<file path="src/rtl/i2c_cmd_sequencer_if.sv">
// Command, response and i2c_master-facing signals of the I2C command sequencer.
// The slave modport is the sequencer's view; master is the view of whatever drives it.
interface i2c_cmd_sequencer_if #(
    parameter int FIFO_DEPTH = 4
);
    localparam int LW = $clog2(FIFO_DEPTH) + 1;

    // Command push side
    logic          cmd_valid;
    logic          cmd_ready;
    logic [6:0]    cmd_addr;
    logic          cmd_rw;
    logic [7:0]    cmd_wdata;

    // Response side
    logic          rsp_valid;
    logic          rsp_ready;
    logic [7:0]    rsp_rdata;
    logic          rsp_ack_err;
    logic          rsp_timeout;

    // i2c_master command and status
    logic          m_start;
    logic [6:0]    m_addr;
    logic          m_rw;
    logic [7:0]    m_data_in;
    logic [7:0]    m_data_out;
    logic          m_ack_error;
    logic          m_busy;

    logic [LW-1:0] fifo_level;

    modport slave (
        input  cmd_valid, cmd_addr, cmd_rw, cmd_wdata,
        output cmd_ready,
        output rsp_valid, rsp_rdata, rsp_ack_err, rsp_timeout,
        input  rsp_ready,
        output m_start, m_addr, m_rw, m_data_in,
        input  m_data_out, m_ack_error, m_busy,
        output fifo_level
    );

    modport master (
        output cmd_valid, cmd_addr, cmd_rw, cmd_wdata,
        input  cmd_ready,
        input  rsp_valid, rsp_rdata, rsp_ack_err, rsp_timeout,
        output rsp_ready,
        input  m_start, m_addr, m_rw, m_data_in,
        output m_data_out, m_ack_error, m_busy,
        input  fifo_level
    );
endinterface

</file>
<file path="src/rtl/i2c_cmd_sequencer.sv">
// Queues I2C commands in a small FIFO and runs them one at a time through an
// i2c_master, returning one response per command with ack-error and timeout status.
module i2c_cmd_sequencer #(
    parameter int FIFO_DEPTH     = 4,      // power of two, 2..16
    parameter int TIMEOUT_CYCLES = 65535
) (
    input  logic              clk,
    input  logic              rst_n,
    i2c_cmd_sequencer_if.slave bus
);

    localparam int AW = $clog2(FIFO_DEPTH);
    localparam int CW = $clog2(TIMEOUT_CYCLES + 1);

    localparam logic [AW:0]   DEPTH_L  = (AW + 1)'(FIFO_DEPTH);
    localparam logic [CW-1:0] TO_LIMIT = CW'(TIMEOUT_CYCLES);

    localparam logic [1:0] ST_IDLE      = 2'd0;
    localparam logic [1:0] ST_LAUNCH    = 2'd1;
    localparam logic [1:0] ST_WAIT_DONE = 2'd2;
    localparam logic [1:0] ST_RESP      = 2'd3;

    typedef struct packed {
        logic [6:0] addr;
        logic       rw;
        logic [7:0] wdata;
    } cmd_t;

    // ------------------------------------------------------------------
    // Command FIFO
    // ------------------------------------------------------------------
    cmd_t          fifo_mem_q [FIFO_DEPTH];
    logic [AW-1:0] wr_ptr_q, wr_ptr_d;
    logic [AW-1:0] rd_ptr_q, rd_ptr_d;
    logic [AW:0]   level_q,  level_d;

    logic cmd_ready;
    logic push;
    logic pop;
    cmd_t cmd_in;
    cmd_t head;

    assign cmd_ready = (level_q < DEPTH_L);
    assign push      = bus.cmd_valid && cmd_ready;
    assign cmd_in    = '{addr: bus.cmd_addr, rw: bus.cmd_rw, wdata: bus.cmd_wdata};
    assign head      = fifo_mem_q[rd_ptr_q];

    // NOTE: every signal written in always_comb gets a default first, so no path can infer a latch.
    always_comb begin
        wr_ptr_d = wr_ptr_q;
        rd_ptr_d = rd_ptr_q;
        level_d  = level_q;
        if (push) wr_ptr_d = wr_ptr_q + AW'(1);
        if (pop)  rd_ptr_d = rd_ptr_q + AW'(1);
        case ({push, pop})
            2'b10:   level_d = level_q + (AW + 1)'(1);
            2'b01:   level_d = level_q - (AW + 1)'(1);
            default: level_d = level_q;
        endcase
    end

    // NOTE: storage is not reset; an entry is only read after a push has written it.
    always_ff @(posedge clk) begin
        if (push) fifo_mem_q[wr_ptr_q] <= cmd_in;
    end

    // NOTE: state registers use non-blocking assignments so all flops update together at the edge.
    always_ff @(posedge clk or negedge rst_n) begin
        if (!rst_n) begin
            wr_ptr_q <= '0;
            rd_ptr_q <= '0;
            level_q  <= '0;
        end else begin
            wr_ptr_q <= wr_ptr_d;
            rd_ptr_q <= rd_ptr_d;
            level_q  <= level_d;
        end
    end

    // ------------------------------------------------------------------
    // Transaction FSM
    // ------------------------------------------------------------------
    logic [1:0]    state_q,     state_d;
    logic [6:0]    m_addr_q,    m_addr_d;
    logic          m_rw_q,      m_rw_d;
    logic [7:0]    m_data_q,    m_data_d;
    logic [CW-1:0] cnt_q,       cnt_d;
    logic [7:0]    rsp_rdata_q, rsp_rdata_d;
    logic          rsp_ack_q,   rsp_ack_d;
    logic          rsp_to_q,    rsp_to_d;

    logic [CW-1:0] cnt_inc;
    logic          cnt_expired;

    assign cnt_inc     = cnt_q + CW'(1);
    assign cnt_expired = (cnt_inc == TO_LIMIT);

    always_comb begin
        state_d     = state_q;
        m_addr_d    = m_addr_q;
        m_rw_d      = m_rw_q;
        m_data_d    = m_data_q;
        cnt_d       = cnt_q;
        rsp_rdata_d = rsp_rdata_q;
        rsp_ack_d   = rsp_ack_q;
        rsp_to_d    = rsp_to_q;
        pop         = 1'b0;

        case (state_q)
            ST_IDLE: begin
                if (level_q != '0) begin
                    pop      = 1'b1;
                    m_addr_d = head.addr;
                    m_rw_d   = head.rw;
                    m_data_d = head.wdata;
                    cnt_d    = '0;
                    state_d  = ST_LAUNCH;
                end
            end

            ST_LAUNCH: begin
                cnt_d = cnt_inc;
                if (cnt_expired) begin
                    rsp_rdata_d = 8'h00;
                    rsp_ack_d   = 1'b0;
                    rsp_to_d    = 1'b1;
                    state_d     = ST_RESP;
                end else if (bus.m_busy) begin
                    state_d = ST_WAIT_DONE;
                end
            end

            ST_WAIT_DONE: begin
                // A finished transfer wins over a timeout landing on the same cycle.
                if (!bus.m_busy) begin
                    rsp_rdata_d = m_rw_q ? bus.m_data_out : 8'h00;
                    rsp_ack_d   = bus.m_ack_error;
                    rsp_to_d    = 1'b0;
                    state_d     = ST_RESP;
                end else begin
                    cnt_d = cnt_inc;
                    if (cnt_expired) begin
                        rsp_rdata_d = 8'h00;
                        rsp_ack_d   = 1'b0;
                        rsp_to_d    = 1'b1;
                        state_d     = ST_RESP;
                    end
                end
            end

            ST_RESP: begin
                if (bus.rsp_ready) state_d = ST_IDLE;
            end

            default: state_d = ST_IDLE;
        endcase
    end

    always_ff @(posedge clk or negedge rst_n) begin
        if (!rst_n) begin
            state_q     <= ST_IDLE;
            m_addr_q    <= '0;
            m_rw_q      <= 1'b0;
            m_data_q    <= '0;
            cnt_q       <= '0;
            rsp_rdata_q <= '0;
            rsp_ack_q   <= 1'b0;
            rsp_to_q    <= 1'b0;
        end else begin
            state_q     <= state_d;
            m_addr_q    <= m_addr_d;
            m_rw_q      <= m_rw_d;
            m_data_q    <= m_data_d;
            cnt_q       <= cnt_d;
            rsp_rdata_q <= rsp_rdata_d;
            rsp_ack_q   <= rsp_ack_d;
            rsp_to_q    <= rsp_to_d;
        end
    end

    // Decoded from the registered state, so reset drops m_start immediately.
    assign bus.m_start     = (state_q == ST_LAUNCH);
    assign bus.m_addr      = m_addr_q;
    assign bus.m_rw        = m_rw_q;
    assign bus.m_data_in   = m_data_q;

    assign bus.rsp_valid   = (state_q == ST_RESP);
    assign bus.rsp_rdata   = rsp_rdata_q;
    assign bus.rsp_ack_err = rsp_ack_q;
    assign bus.rsp_timeout = rsp_to_q;

    assign bus.cmd_ready   = cmd_ready;
    assign bus.fifo_level  = level_q;

endmodule

</file>
<file path="src/flat_wrapper.sv">
// flat-port wrapper written by rule: the top's interface ports become plain ports
module i2c_cmd_sequencer_flat 
#(
    parameter int FIFO_DEPTH     = 4,                            
    parameter int TIMEOUT_CYCLES = 65535
)
  (clk, rst_n, bus_cmd_valid, bus_cmd_addr, bus_cmd_rw, bus_cmd_wdata, bus_cmd_ready, bus_rsp_valid, bus_rsp_rdata, bus_rsp_ack_err, bus_rsp_timeout, bus_rsp_ready, bus_m_start, bus_m_addr, bus_m_rw, bus_m_data_in, bus_m_data_out, bus_m_ack_error, bus_m_busy, bus_fifo_level);
  i2c_cmd_sequencer_if #(.FIFO_DEPTH(FIFO_DEPTH)) bus_i ();
  input  logic clk;
  input  logic rst_n;
  input wire logic [$bits(bus_i.cmd_valid)-1:0] bus_cmd_valid;
  input wire logic [$bits(bus_i.cmd_addr)-1:0] bus_cmd_addr;
  input wire logic [$bits(bus_i.cmd_rw)-1:0] bus_cmd_rw;
  input wire logic [$bits(bus_i.cmd_wdata)-1:0] bus_cmd_wdata;
  output wire logic [$bits(bus_i.cmd_ready)-1:0] bus_cmd_ready;
  output wire logic [$bits(bus_i.rsp_valid)-1:0] bus_rsp_valid;
  output wire logic [$bits(bus_i.rsp_rdata)-1:0] bus_rsp_rdata;
  output wire logic [$bits(bus_i.rsp_ack_err)-1:0] bus_rsp_ack_err;
  output wire logic [$bits(bus_i.rsp_timeout)-1:0] bus_rsp_timeout;
  input wire logic [$bits(bus_i.rsp_ready)-1:0] bus_rsp_ready;
  output wire logic [$bits(bus_i.m_start)-1:0] bus_m_start;
  output wire logic [$bits(bus_i.m_addr)-1:0] bus_m_addr;
  output wire logic [$bits(bus_i.m_rw)-1:0] bus_m_rw;
  output wire logic [$bits(bus_i.m_data_in)-1:0] bus_m_data_in;
  input wire logic [$bits(bus_i.m_data_out)-1:0] bus_m_data_out;
  input wire logic [$bits(bus_i.m_ack_error)-1:0] bus_m_ack_error;
  input wire logic [$bits(bus_i.m_busy)-1:0] bus_m_busy;
  output wire logic [$bits(bus_i.fifo_level)-1:0] bus_fifo_level;
  assign bus_i.cmd_valid = bus_cmd_valid;
  assign bus_i.cmd_addr = bus_cmd_addr;
  assign bus_i.cmd_rw = bus_cmd_rw;
  assign bus_i.cmd_wdata = bus_cmd_wdata;
  assign bus_cmd_ready = bus_i.cmd_ready;
  assign bus_rsp_valid = bus_i.rsp_valid;
  assign bus_rsp_rdata = bus_i.rsp_rdata;
  assign bus_rsp_ack_err = bus_i.rsp_ack_err;
  assign bus_rsp_timeout = bus_i.rsp_timeout;
  assign bus_i.rsp_ready = bus_rsp_ready;
  assign bus_m_start = bus_i.m_start;
  assign bus_m_addr = bus_i.m_addr;
  assign bus_m_rw = bus_i.m_rw;
  assign bus_m_data_in = bus_i.m_data_in;
  assign bus_i.m_data_out = bus_m_data_out;
  assign bus_i.m_ack_error = bus_m_ack_error;
  assign bus_i.m_busy = bus_m_busy;
  assign bus_fifo_level = bus_i.fifo_level;
  i2c_cmd_sequencer #(.FIFO_DEPTH(FIFO_DEPTH), .TIMEOUT_CYCLES(TIMEOUT_CYCLES)) u_core (.clk(clk), .rst_n(rst_n), .bus(bus_i));
endmodule
</file>
<file path="config.mk">
export PLATFORM = ihp-sg13g2
export DESIGN_NAME = i2c_cmd_sequencer_flat
export DESIGN_NICKNAME = d
export VERILOG_FILES = /design/src/rtl/i2c_cmd_sequencer_if.sv /design/src/rtl/i2c_cmd_sequencer.sv /design/src/flat_wrapper.sv
export SDC_FILE = /design/constraint.sdc
export NUM_CORES = 1
export LEC_CHECK = 0
export BUFFER_PORTS_ARGS = -buffer_cell sg13g2_buf_4
export CORE_MARGIN = 22
export CORE_UTILIZATION = 50
export CTS_CLUSTER_DIAMETER = 120
export DETAILED_ROUTE_END_ITERATION = 10
export PLACE_DENSITY = 0.72
export SLEW_MARGIN = 20
export SYNTH_ARGS = -nofsm -noshare
export SYNTH_HDL_FRONTEND = slang
export SYNTH_SLANG_ARGS = --single-unit
</file>
<file path="constraint.sdc">
create_clock -name clk -period 2.56 [get_ports clk]
set_input_delay 0.512 -clock clk [delete_from_list [all_inputs] [get_ports clk]]
set_output_delay 0.512 -clock clk [all_outputs]
set_load 0.02 [all_outputs]
</file>
==> results of run 1 <==
## per-layer routing
| layer | up-vias | part of all wire (%) | GRT usage, % |
|---|---|---|---|
| Metal4 | 0 | 1.3 | 0.0937 |
| Metal2 | 1700 | 55 | 18.0 |
| Metal5 | - | 0 | 0 |
| Metal1 | 1932 | - | - |
| Metal3 | 45 | 44 | 11.0 |
## cell usage after synthesis, drive strengths merged
cell type | number | area share, %
xnor2 | 6 | 0.89
and3 | 3 | 0.39
nand3 | 14 | 1.3
dfrbpq | 115 | 58
inv | 17 | 0.95
nor2 | 11 | 0.86
o21ai | 22 | 2.0
a22oi | 4 | 0.45
xor2 | 2 | 0.30
nor3 | 6 | 0.56
and2 | 4 | 0.37
mux2 | 82 | 15
or2 | 1 | 0.093
nor2b | 2 | 0.22
nand4 | 8 | 0.89
and4 | 1 | 0.15
buf | 32 | 3.5
tiehi | 1 | 0.074
nand3b | 5 | 0.65
a21o | 3 | 0.39
or3 | 3 | 0.39
nor4 | 6 | 0.78
nand2b | 3 | 0.28
or4 | 4 | 0.60
nand2 | 34 | 2.6
a21oi | 18 | 1.7
a221oi | 2 | 0.30
mux4 | 16 | 6.3
## flip-flops by register name (all words and copies together) (netlist names)
signal	flops
u_core.rd_ptr_q	2
u_core.bus.rsp_ack_err	1
u_core.bus.m_data_in	8
u_core.fifo_mem_q	64
u_core.wr_ptr_q	2
u_core.bus.rsp_rdata	8
u_core.bus.fifo_level	3
u_core.state_q	2
u_core.cnt_q	16
u_core.bus.m_rw	1
u_core.bus.m_addr	7
u_core.bus.rsp_timeout	1
## kinds of logic (layout without fill, tap and decap cells)
family,count (synthesis),count (layout),synth area share [%]
compound gates,49,49,4.86
flops,115,115,57.8
simple gates,105,105,10.1
mux,98,98,21.5
other cells,1,64,0.0744
xor+xnor,8,8,1.19
buf+inv,49,171,4.45
## cells in the final DEF (no fill, tap or decap)
master and instances:
nor2_2 1, nand2_2 2, buf_16 16, buf_1 27, tiehi 64, xnor2_1 6
nor2_1 10, buf_4 61, a21o_1 3, nand3_1 14, nand2_1 32, nor4_1 5
dfrbpq_1 115, or4_1 4, nor2b_2 1, o21ai_1 22, a221oi_1 2, mux2_1 82
inv_1 30, and4_1 1, and2_1 4, nand4_1 8, nor3_1 6, and3_1 3
nand2b_1 3, a22oi_1 4, xor2_1 2, nand3b_1 5, a21oi_1 18, mux4_1 16
buf_2 3, or3_1 3, nor2b_1 1, nor4_2 1, buf_8 34, or2_1 1
## power breakdown
part	total, mW	switching, mW	internal (mW)
combinational	1.79	0.742	1.05
sequential	3.76	0.320	3.44
clock	2.58	0.716	1.86
## worst min path at each step
stage | from | end | slack [ps] | cells past startpoint
final | u_core.bus.rsp_rdata[4] | u_core.bus.rsp_rdata[4] | 300 | 2
after global routing | bus_m_data_out[7] | u_core.bus.rsp_rdata[7] | 290 | 3
after CTS | bus_m_data_out[4] | u_core.bus.rsp_rdata[4] | 300 | 3
after detailed placement | u_core.bus.rsp_rdata[7] | u_core.bus.rsp_rdata[7] | 290 | 2
after global placement | u_core.bus.rsp_rdata[7] | u_core.bus.rsp_rdata[7] | 290 | 2
after floorplan | u_core.wr_ptr_q[0] | u_core.wr_ptr_q[0] | 280 | 1
## final cells by class
| cell class | count | area (um^2) | share of cell area, % |
|---|---|---|---|
| clock inverters | 13 | 70.8 | 0.563 |
| repair buffers | 92 | 1130 | 9.00 |
| flip-flops and latches | 115 | 5630 | 44.8 |
| tie cells | 64 | 464 | 3.69 |
| multi-input cells | 260 | 3680 | 29.2 |
| clock buffers | 49 | 1500 | 12.0 |
| inverters | 17 | 92.5 | 0.736 |
## worst max-delay path, delay by kind of cell (launching register included)
family,cells,cell delay [ps]
buffers and inverters,4,490
flip-flops,1,230
AND/OR/NAND/NOR,1,100
==> metrics.md, run 1 <==
| Metric | Value |
|---|---|
| Status | `complete, but fails checks` |
| Violated checks | `max-fanout violations` |
| Std-Cell Rows | `36` |
| Chain of cells forming the critical path | `buf_1 -> nand2b_1 -> buf_1 -> inv_1 -> buf_4` |
| PwrDens | `646 nW/um^2` |
| Max-slew violations | `0` |
| DRT Metal2 WL | `9.46 mm` |
| Final wirelength | `17.2 mm` |
| Boundary pin count | `62` |
| Post-route setup TNS | `0 ps` |
| Share of cells above drive strength 1 | `19.5%` |
| Final Util | `66.4%` |
| Clk buf depth | `3` |
| Worst Setup EP | `bus_m_start` |
| RSZ-0062 raised after global routing | `false` |
| RR Endpoint | `u_core.bus.fifo_level[1]` |
| Crit-path slowest cell | `dfrbpq_1` |
| Crit path time final | `1680 ps` |
| Clock sink count | `115` |
| Critical Path RT | `2050 ps` |
| CP max stage delay | `230 ps` |
| Final net count | `629` |
| Crit path capture type | `output pin` |
| Post-route ant nets | `0` |
| Largest net degree at the start of global routing | `17` |
| First-pass GRT wire length | `27.0 mm` |
| CP max FO | `8` |
| Yosys warns | `1` |
| DRT iter0 DRCs | `189` |
| HPWL Detailed | `12.5 mm` |
| CTS tree | `done` |
| WL per Instance | `28.2 um` |
| Max-fanout violation count | `1` |
| Post-CTS Setup Repair Bufs | `0` |
| Clock slew at reported path FFs | `20 ps` |
| Post-Syn Area per Cell | `22.9 um^2` |
| Total core area | `18900 um^2` |
| Vias in the first global route | `3959` |
| Critical path class | `reg2out` |
| Cell area after synthesis | `9750 um^2` |
| Max_slew headroom | `82.0%` |
| Area grow syn2layout | `29.0%` |
| Placed insts | `548` |
| Setup Viol. Count Final | `0` |
| Clock latency on the worst-skew pair | `360 ps` |
| Post-synth cell types | `35` |
| Register area share after synthesis | `57.8%` |
| Wire length on Metal3 | `7.53 mm` |
| MaxCap Viol Count | `0` |
| Vias | `3677` |
| Worst reg-to-reg path cell count | `7` |
| Final cycle utilization of the critical path | `65.6%` |
| CTS Buf Count | `49` |
| WL Metal4 | `228 um` |
| Placer Congestion | `0.530` |
| Die width | `184 um` |
| Port Buffers | `61` |
| N_taps | `0` |
| Leak | `501 nW` |
| Layout Cells excl Fill | `610` |
| Post-route DRC | `0` |
| Vias per cell | `6.03` |
| Min setup slack post-route | `880 ps` |
| Peak VDD IR | `9820 uV` |
| Fin area | `12600 um^2` |
| FILL cells | `857` |
| Die ar. | `33700 um^2` |
| Power Total | `8.12 mW` |
| CP Launch Point | `u_core.state_q[0]` |
| Reg-to-reg startpoint | `u_core.state_q[1]` |
| Worst Tran Pin Value | `451 ps` |
| Congestion Overflow GR | `0` |
| Diode count | `0` |
| Cell count after synthesis | `425` |
| Worst min-delay path category | `reg2reg` |
| H-tree Lvls | `5` |
| CTS resizes | `0` |
| Worst Skew | `8.77 ps` |
| Internal reg-to-reg setup slack | `1070 ps` |
| Post-DP Area | `11000 um^2` |
| Worst hold margin | `297 ps` |
| Post-place setup slack | `725 ps` |
| TritonRoute pass-1 iters | `4` |
| #FFs+latches synth | `115` |
| CP Data Arrival Time | `1170 ps` |
| Initial Utilization | `51.5%` |
| Crit path top cell by count | `buf_1` |
| Startpoint types | `register` |
| Hold_buf cts | `0` |
| Die height | `184 um` |
| Final Hold Vio Count | `0` |
| Initial antenna violation count | `0` |
| Root Buffer | `buf_8` |
| Max Clock Freq | `0.595 GHz` |
| GRT Total Usage | `7.05%` |
No activity file was read; power rests on OpenSTA's default activity.
==> run 2: changes to the inputs <==
==> constraint.sdc (replaced) <==
create_clock -name clk -period 1.6 [get_ports clk]
set_input_delay 0.32 -clock clk [delete_from_list [all_inputs] [get_ports clk]]
set_output_delay 0.32 -clock clk [all_outputs]
set_load 0.02 [all_outputs]
==> metrics.md, run 2 (same netlist as run 1, synthesis figures left out) <==
| Metric | Value |
|---|---|
| Clock sink count | `115` |
| Most common cell after layout, fill and taps aside | `dfrbpq_1` |
| Clock latency on the worst-skew pair | `360 ps` |
| Peak VDD IR | `12000 uV` |
| Die ar. | `33700 um^2` |
| HPWL Detailed | `12.8 mm` |
| RSZ-0062 raised after global routing | `false` |
| Initial antenna violation count | `0` |
| CTS tree | `done` |
| Vias in the first global route | `3962` |
| Clk buf depth | `3` |
| Final net count | `637` |
| Vias per cell | `6.07` |
| H-tree Lvls | `5` |
| Max_slew headroom | `82.9%` |
| Worst Tran Pin Value | `430 ps` |
| Final wirelength | `17.4 mm` |
| Congestion Overflow GR | `0` |
| Max Clock Freq | `0.715 GHz` |
| Status | `complete, but fails checks` |
| Setup Viol. Count Final | `0` |
| Crit-path slowest cell | `dfrbpq_1` |
| Max-slew violations | `0` |
| Post-route ant nets | `0` |
| Post-CTS Setup Repair Bufs | `0` |
| Startpoint types | `register` |
| Hold_buf cts | `0` |
| Std-Cell Rows | `36` |
| CP Data Arrival Time | `1080 ps` |
| Final Hold Vio Count | `0` |
| CP max stage delay | `240 ps` |
| Worst min-delay path category | `in2reg` |
| Die height | `184 um` |
| Share of cells above drive strength 1 | `19.9%` |
| Placer Congestion | `0.527` |
| Most frequent cells in the layout | `dfrbpq_1, mux2_1, tiehi` |
| Critical path class | `reg2out` |
| Critical Path RT | `1280 ps` |
| Crit path capture type | `output pin` |
| GRT Total Usage | `7.13%` |
| Post-route DRC | `0` |
| Diode count | `0` |
| Final cycle utilization of the critical path | `87.4%` |
| Initial Utilization | `51.5%` |
| WL per Instance | `28.2 um` |
| Top reg by flops | `u_core.fifo_mem_q` |
| Post-DP Area | `11100 um^2` |
| Root Buffer | `buf_8` |
| CP max FO | `6` |
| Max-fanout violation count | `1` |
| Fin area | `12600 um^2` |
| MaxCap Viol Count | `0` |
| Final Util | `66.8%` |
| CTS Buf Count | `49` |
| Crit path time final | `1400 ps` |
| Largest regs | `u_core.fifo_mem_q (64), u_core.cnt_q (16)` |
| Clock slew at reported path FFs | `20 ps` |
| TritonRoute pass-1 iters | `4` |
| Violated checks | `max-fanout violations` |
| Largest net degree at the start of global routing | `17` |
| Boundary pin count | `62` |
| Max reg flops | `64` |
| N_taps | `0` |
| Vias | `3751` |
| Area grow syn2layout | `29.7%` |
| Worst hold margin | `120 ps` |
| Die width | `184 um` |
| Total core area | `18900 um^2` |
| FILL cells | `838` |
| Chain of cells forming the critical path | `buf_1 -> inv_1 -> nor2_1 -> buf_4` |
| CTS resizes | `0` |
| Leak | `503 nW` |
| Worst Skew | `8.36 ps` |
| Post-place setup slack | `209 ps` |
| Min setup slack post-route | `201 ps` |
| DRT iter0 DRCs | `201` |
| First-pass GRT wire length | `27.3 mm` |
| Post-route setup TNS | `0 ps` |
| Port Buffers | `61` |
| PwrDens | `1030 nW/um^2` |
==> run 2: power by group <==
group | internal (mW) | switching [mW] | total [mW]
sequential | 5.50 | 0.513 | 6.01
clock | 2.98 | 1.16 | 4.14
combinational | 1.70 | 1.18 | 2.88
total | 10.2 | 2.85 | 13.0
==> run 2: final timing paths <==
| kind | startpoint | end | slack [ps] | cells past startpoint |
|---|---|---|---|---|
| min in group asynchronous | rst_n | u_core.bus.rsp_ack_err | 180 | 1 |
| max in group asynchronous | rst_n | u_core.bus.m_addr[5] | 1040 | 3 |
| setup reg to reg | u_core.state_q[0] | u_core.cnt_q[3] | 230 | 6 |
| hold reg to reg | u_core.bus.rsp_rdata[2] | u_core.bus.rsp_rdata[2] | 290 | 2 |
| setup / recovery | u_core.state_q[1] | bus_rsp_valid | 200 | 4 |
| hold / removal | bus_m_data_out[2] | u_core.bus.rsp_rdata[2] | 120 | 3 |
==> run 2: worst max-delay path, delay by kind of cell (launching register included) <==
kind | cells | cell delay [ps]
buffers and inverters | 3 | 360
flip-flops | 1 | 240
AND/OR/NAND/NOR | 1 | 110
==> run 2: final cells by class <==
cell class,count,area [um^2],area share [%]
Clock buffer,49,1500,11.9
Clock inverter,13,70.8,0.560
Inverter,17,92.5,0.732
Multi-Input combinational cell,260,3680,29.1
Sequential cell,115,5630,44.6
Tie cell,64,464,3.67
Timing Repair Buffer,100,1200,9.51
==> run 2: metal layers <==
layer   part of all wire (%)  up-vias  track usage (%)  routed length [um]
Metal5                     0        -                0                   0
Metal4                   3.0        0           0.0535                 519
Metal3                    43       74             10.8                7570
Metal2                    54     1733             18.6                9360
Metal1                     -     1944                -                   -
==> run 2: stage by stage <==
step                      std cells  power, mW
after CTS                       618       13.1
after detailed placement        556       8.92
after global routing            618       13.5
final                           618       13.0
after global placement          556       8.83
after floorplan                 488       7.99
==> run 3: changes to the inputs <==
==> constraint.sdc (replaced) <==
create_clock -name clk -period 1.6 [get_ports clk]
set_input_delay 0.16 -clock clk [delete_from_list [all_inputs] [get_ports clk]]
set_output_delay 0.16 -clock clk [all_outputs]
set_load 0.02 [all_outputs]
==> metrics.md, run 3 (same netlist as run 1, synthesis figures left out) <==
| Metric | Value |
|---|---|
| Status | `complete, but fails checks` |
| Violated checks | `max-fanout violations` |
| Initial Utilization | `51.5%` |
| Metal4 GRT Util | `0%` |
| H-tree Lvls | `5` |
| Startpoint types | `register` |
| N_taps | `0` |
| Crit path capture type | `register` |
| Die ar. | `33700 um^2` |
| Layout Cells excl Fill | `645` |
| Die width | `184 um` |
| Critical path class | `reg2reg` |
| CP Launch Point | `u_core.bus.fifo_level[0]` |
| Placed insts | `558` |
| Worst reg-to-reg path cell count | `5` |
| Total core area | `18900 um^2` |
| Leak | `485 nW` |
| Final Hold Vio Count | `0` |
| CTS Buf Count | `49` |
| Initial antenna violation count | `0` |
| CTS resizes | `0` |
| First-pass GRT wire length | `28.1 mm` |
| Diode count | `0` |
| HPWL Detailed | `12.6 mm` |
| Reg-to-reg startpoint | `u_core.bus.fifo_level[0]` |
| Largest regs | `u_core.fifo_mem_q (64), u_core.cnt_q (16)` |
| CP max FO | `8` |
| FILL cells | `810` |
| Worst hold margin | `26.5 ps` |
| Post-route setup TNS | `0 ps` |
| Top Usage Layer GRT | `Metal2` |
| RR Endpoint | `u_core.cnt_q[4]` |
| Congestion Overflow GR | `0` |
| MaxCap Viol Count | `0` |
| CTS tree | `done` |
| Clock sink count | `115` |
| Post-route DRC | `0` |
| Peak VDD IR | `9460 uV` |
| Final Util | `69.0%` |
| GRT Total Usage | `7.38%` |
| Critical Path RT | `1820 ps` |
| PwrDens | `1000 nW/um^2` |
| Internal reg-to-reg setup slack | `270 ps` |
| Max-slew violations | `0` |
| Max Clock Freq | `0.752 GHz` |
| Setup Viol. Count Final | `0` |
| DRT iter0 DRCs | `182` |
| Crit path time final | `1330 ps` |
| Worst Tran Pin Value | `472 ps` |
| Vias | `3861` |
| CP Data Arrival Time | `1550 ps` |
| Final wirelength | `17.9 mm` |
| Vias in the first global route | `4108` |
| Metal3 Track Usage GR | `11.6%` |
| Worst min-delay path category | `in2reg` |
| Clock slew at reported path FFs | `20 ps` |
| Post-route ant nets | `0` |
| Boundary pin count | `62` |
| Final net count | `664` |
| Largest net degree at the start of global routing | `17` |
| Worst Skew | `9.59 ps` |
| Worst Setup EP | `u_core.cnt_q[4]` |
| Post-DP Area | `11100 um^2` |
| Launch point of the worst hold path | `bus_m_busy` |
| Vias per cell | `5.99` |
| Clock latency on the worst-skew pair | `360 ps` |
| WL per Instance | `27.7 um` |
| Grt Metal2 use | `18.7%` |
| Clk buf depth | `3` |
| Area grow syn2layout | `34.0%` |
| Most frequent cells in the layout | `dfrbpq_1, mux2_1, tiehi` |
| RSZ-0062 raised after global routing | `false` |
| Std-Cell Rows | `36` |
| Max-fanout violation count | `1` |
| Most common cell after layout, fill and taps aside | `dfrbpq_1` |
| Max_slew headroom | `81.2%` |
| Die height | `184 um` |
| Max reg flops | `64` |
| TritonRoute pass-1 iters | `4` |
| Root Buffer | `buf_8` |
| Fin area | `13100 um^2` |
| Share of cells above drive strength 1 | `19.1%` |
| Top reg by flops | `u_core.fifo_mem_q` |
| Port Buffers | `61` |
| Placer Congestion | `0.530` |
| Final cycle utilization of the critical path | `83.2%` |
==> run 3: worst min-delay path by stage <==
stage	endpoint	slack, ps	depth (start not counted)
3_5_place_dp	u_core.bus.rsp_rdata[6]	290	2
5_1_grt	u_core.state_q[1]	20	3
6_report	u_core.state_q[1]	30	3
3_3_place_gp	u_core.bus.rsp_rdata[5]	280	2
2_1_floorplan	u_core.bus.fifo_level[0]	260	0
4_1_cts	u_core.fifo_mem_q[2][5]	1	2
==> run 3: per-layer routing <==
| metal | share of wire (%) | routed length [um] |
|---|---|---|
| Metal5 | 0 | 0 |
| Metal4 | 2.2 | 386 |
| Metal3 | 43 | 7720 |
| Metal2 | 55 | 9790 |
==> run 3: what timing repair did <==
action / in CTS / in global routing
setup buffers: 0 / 0
hold buffers: 24 / 1
endpoints found under the setup margin: 0 / 0
endpoints found under the hold margin: 55 / 1
==> run 3: stage by stage <==
stage | total power [mW] | worst slack (ps)
finish | 13.1 | 269
global route | 13.6 | 218
global placement | 8.86 | 347
detailed placement | 8.95 | 312
floorplan | 7.99 | 444
CTS | 13.2 | 302
==> run 3: where the power goes <==
| part | switching [mW] | internal (mW) | total (mW) |
|---|---|---|---|
| registers | 0.513 | 5.50 | 6.01 |
| logic | 1.22 | 1.74 | 2.96 |
| clock network | 1.16 | 2.98 | 4.14 |
==> run 3: cell type report <==
cell class | count | area, um^2 | share of cell area, %
timing repair buffer | 127 | 1630 | 12.4
sequential | 115 | 5630 | 43.1
inverter | 17 | 92.5 | 0.708
tie | 64 | 464 | 3.55
multi-input combinational | 260 | 3680 | 28.1
clock inverter | 13 | 70.8 | 0.542
clock buffer | 49 | 1500 | 11.5
==> run 3: critical path: stages (launching register included) <==
cell      delay [ps]
dfrbpq_1         240
or4_1            250
a22oi_1          260
buf_1            250
a21oi_1           80
o21ai_1          110
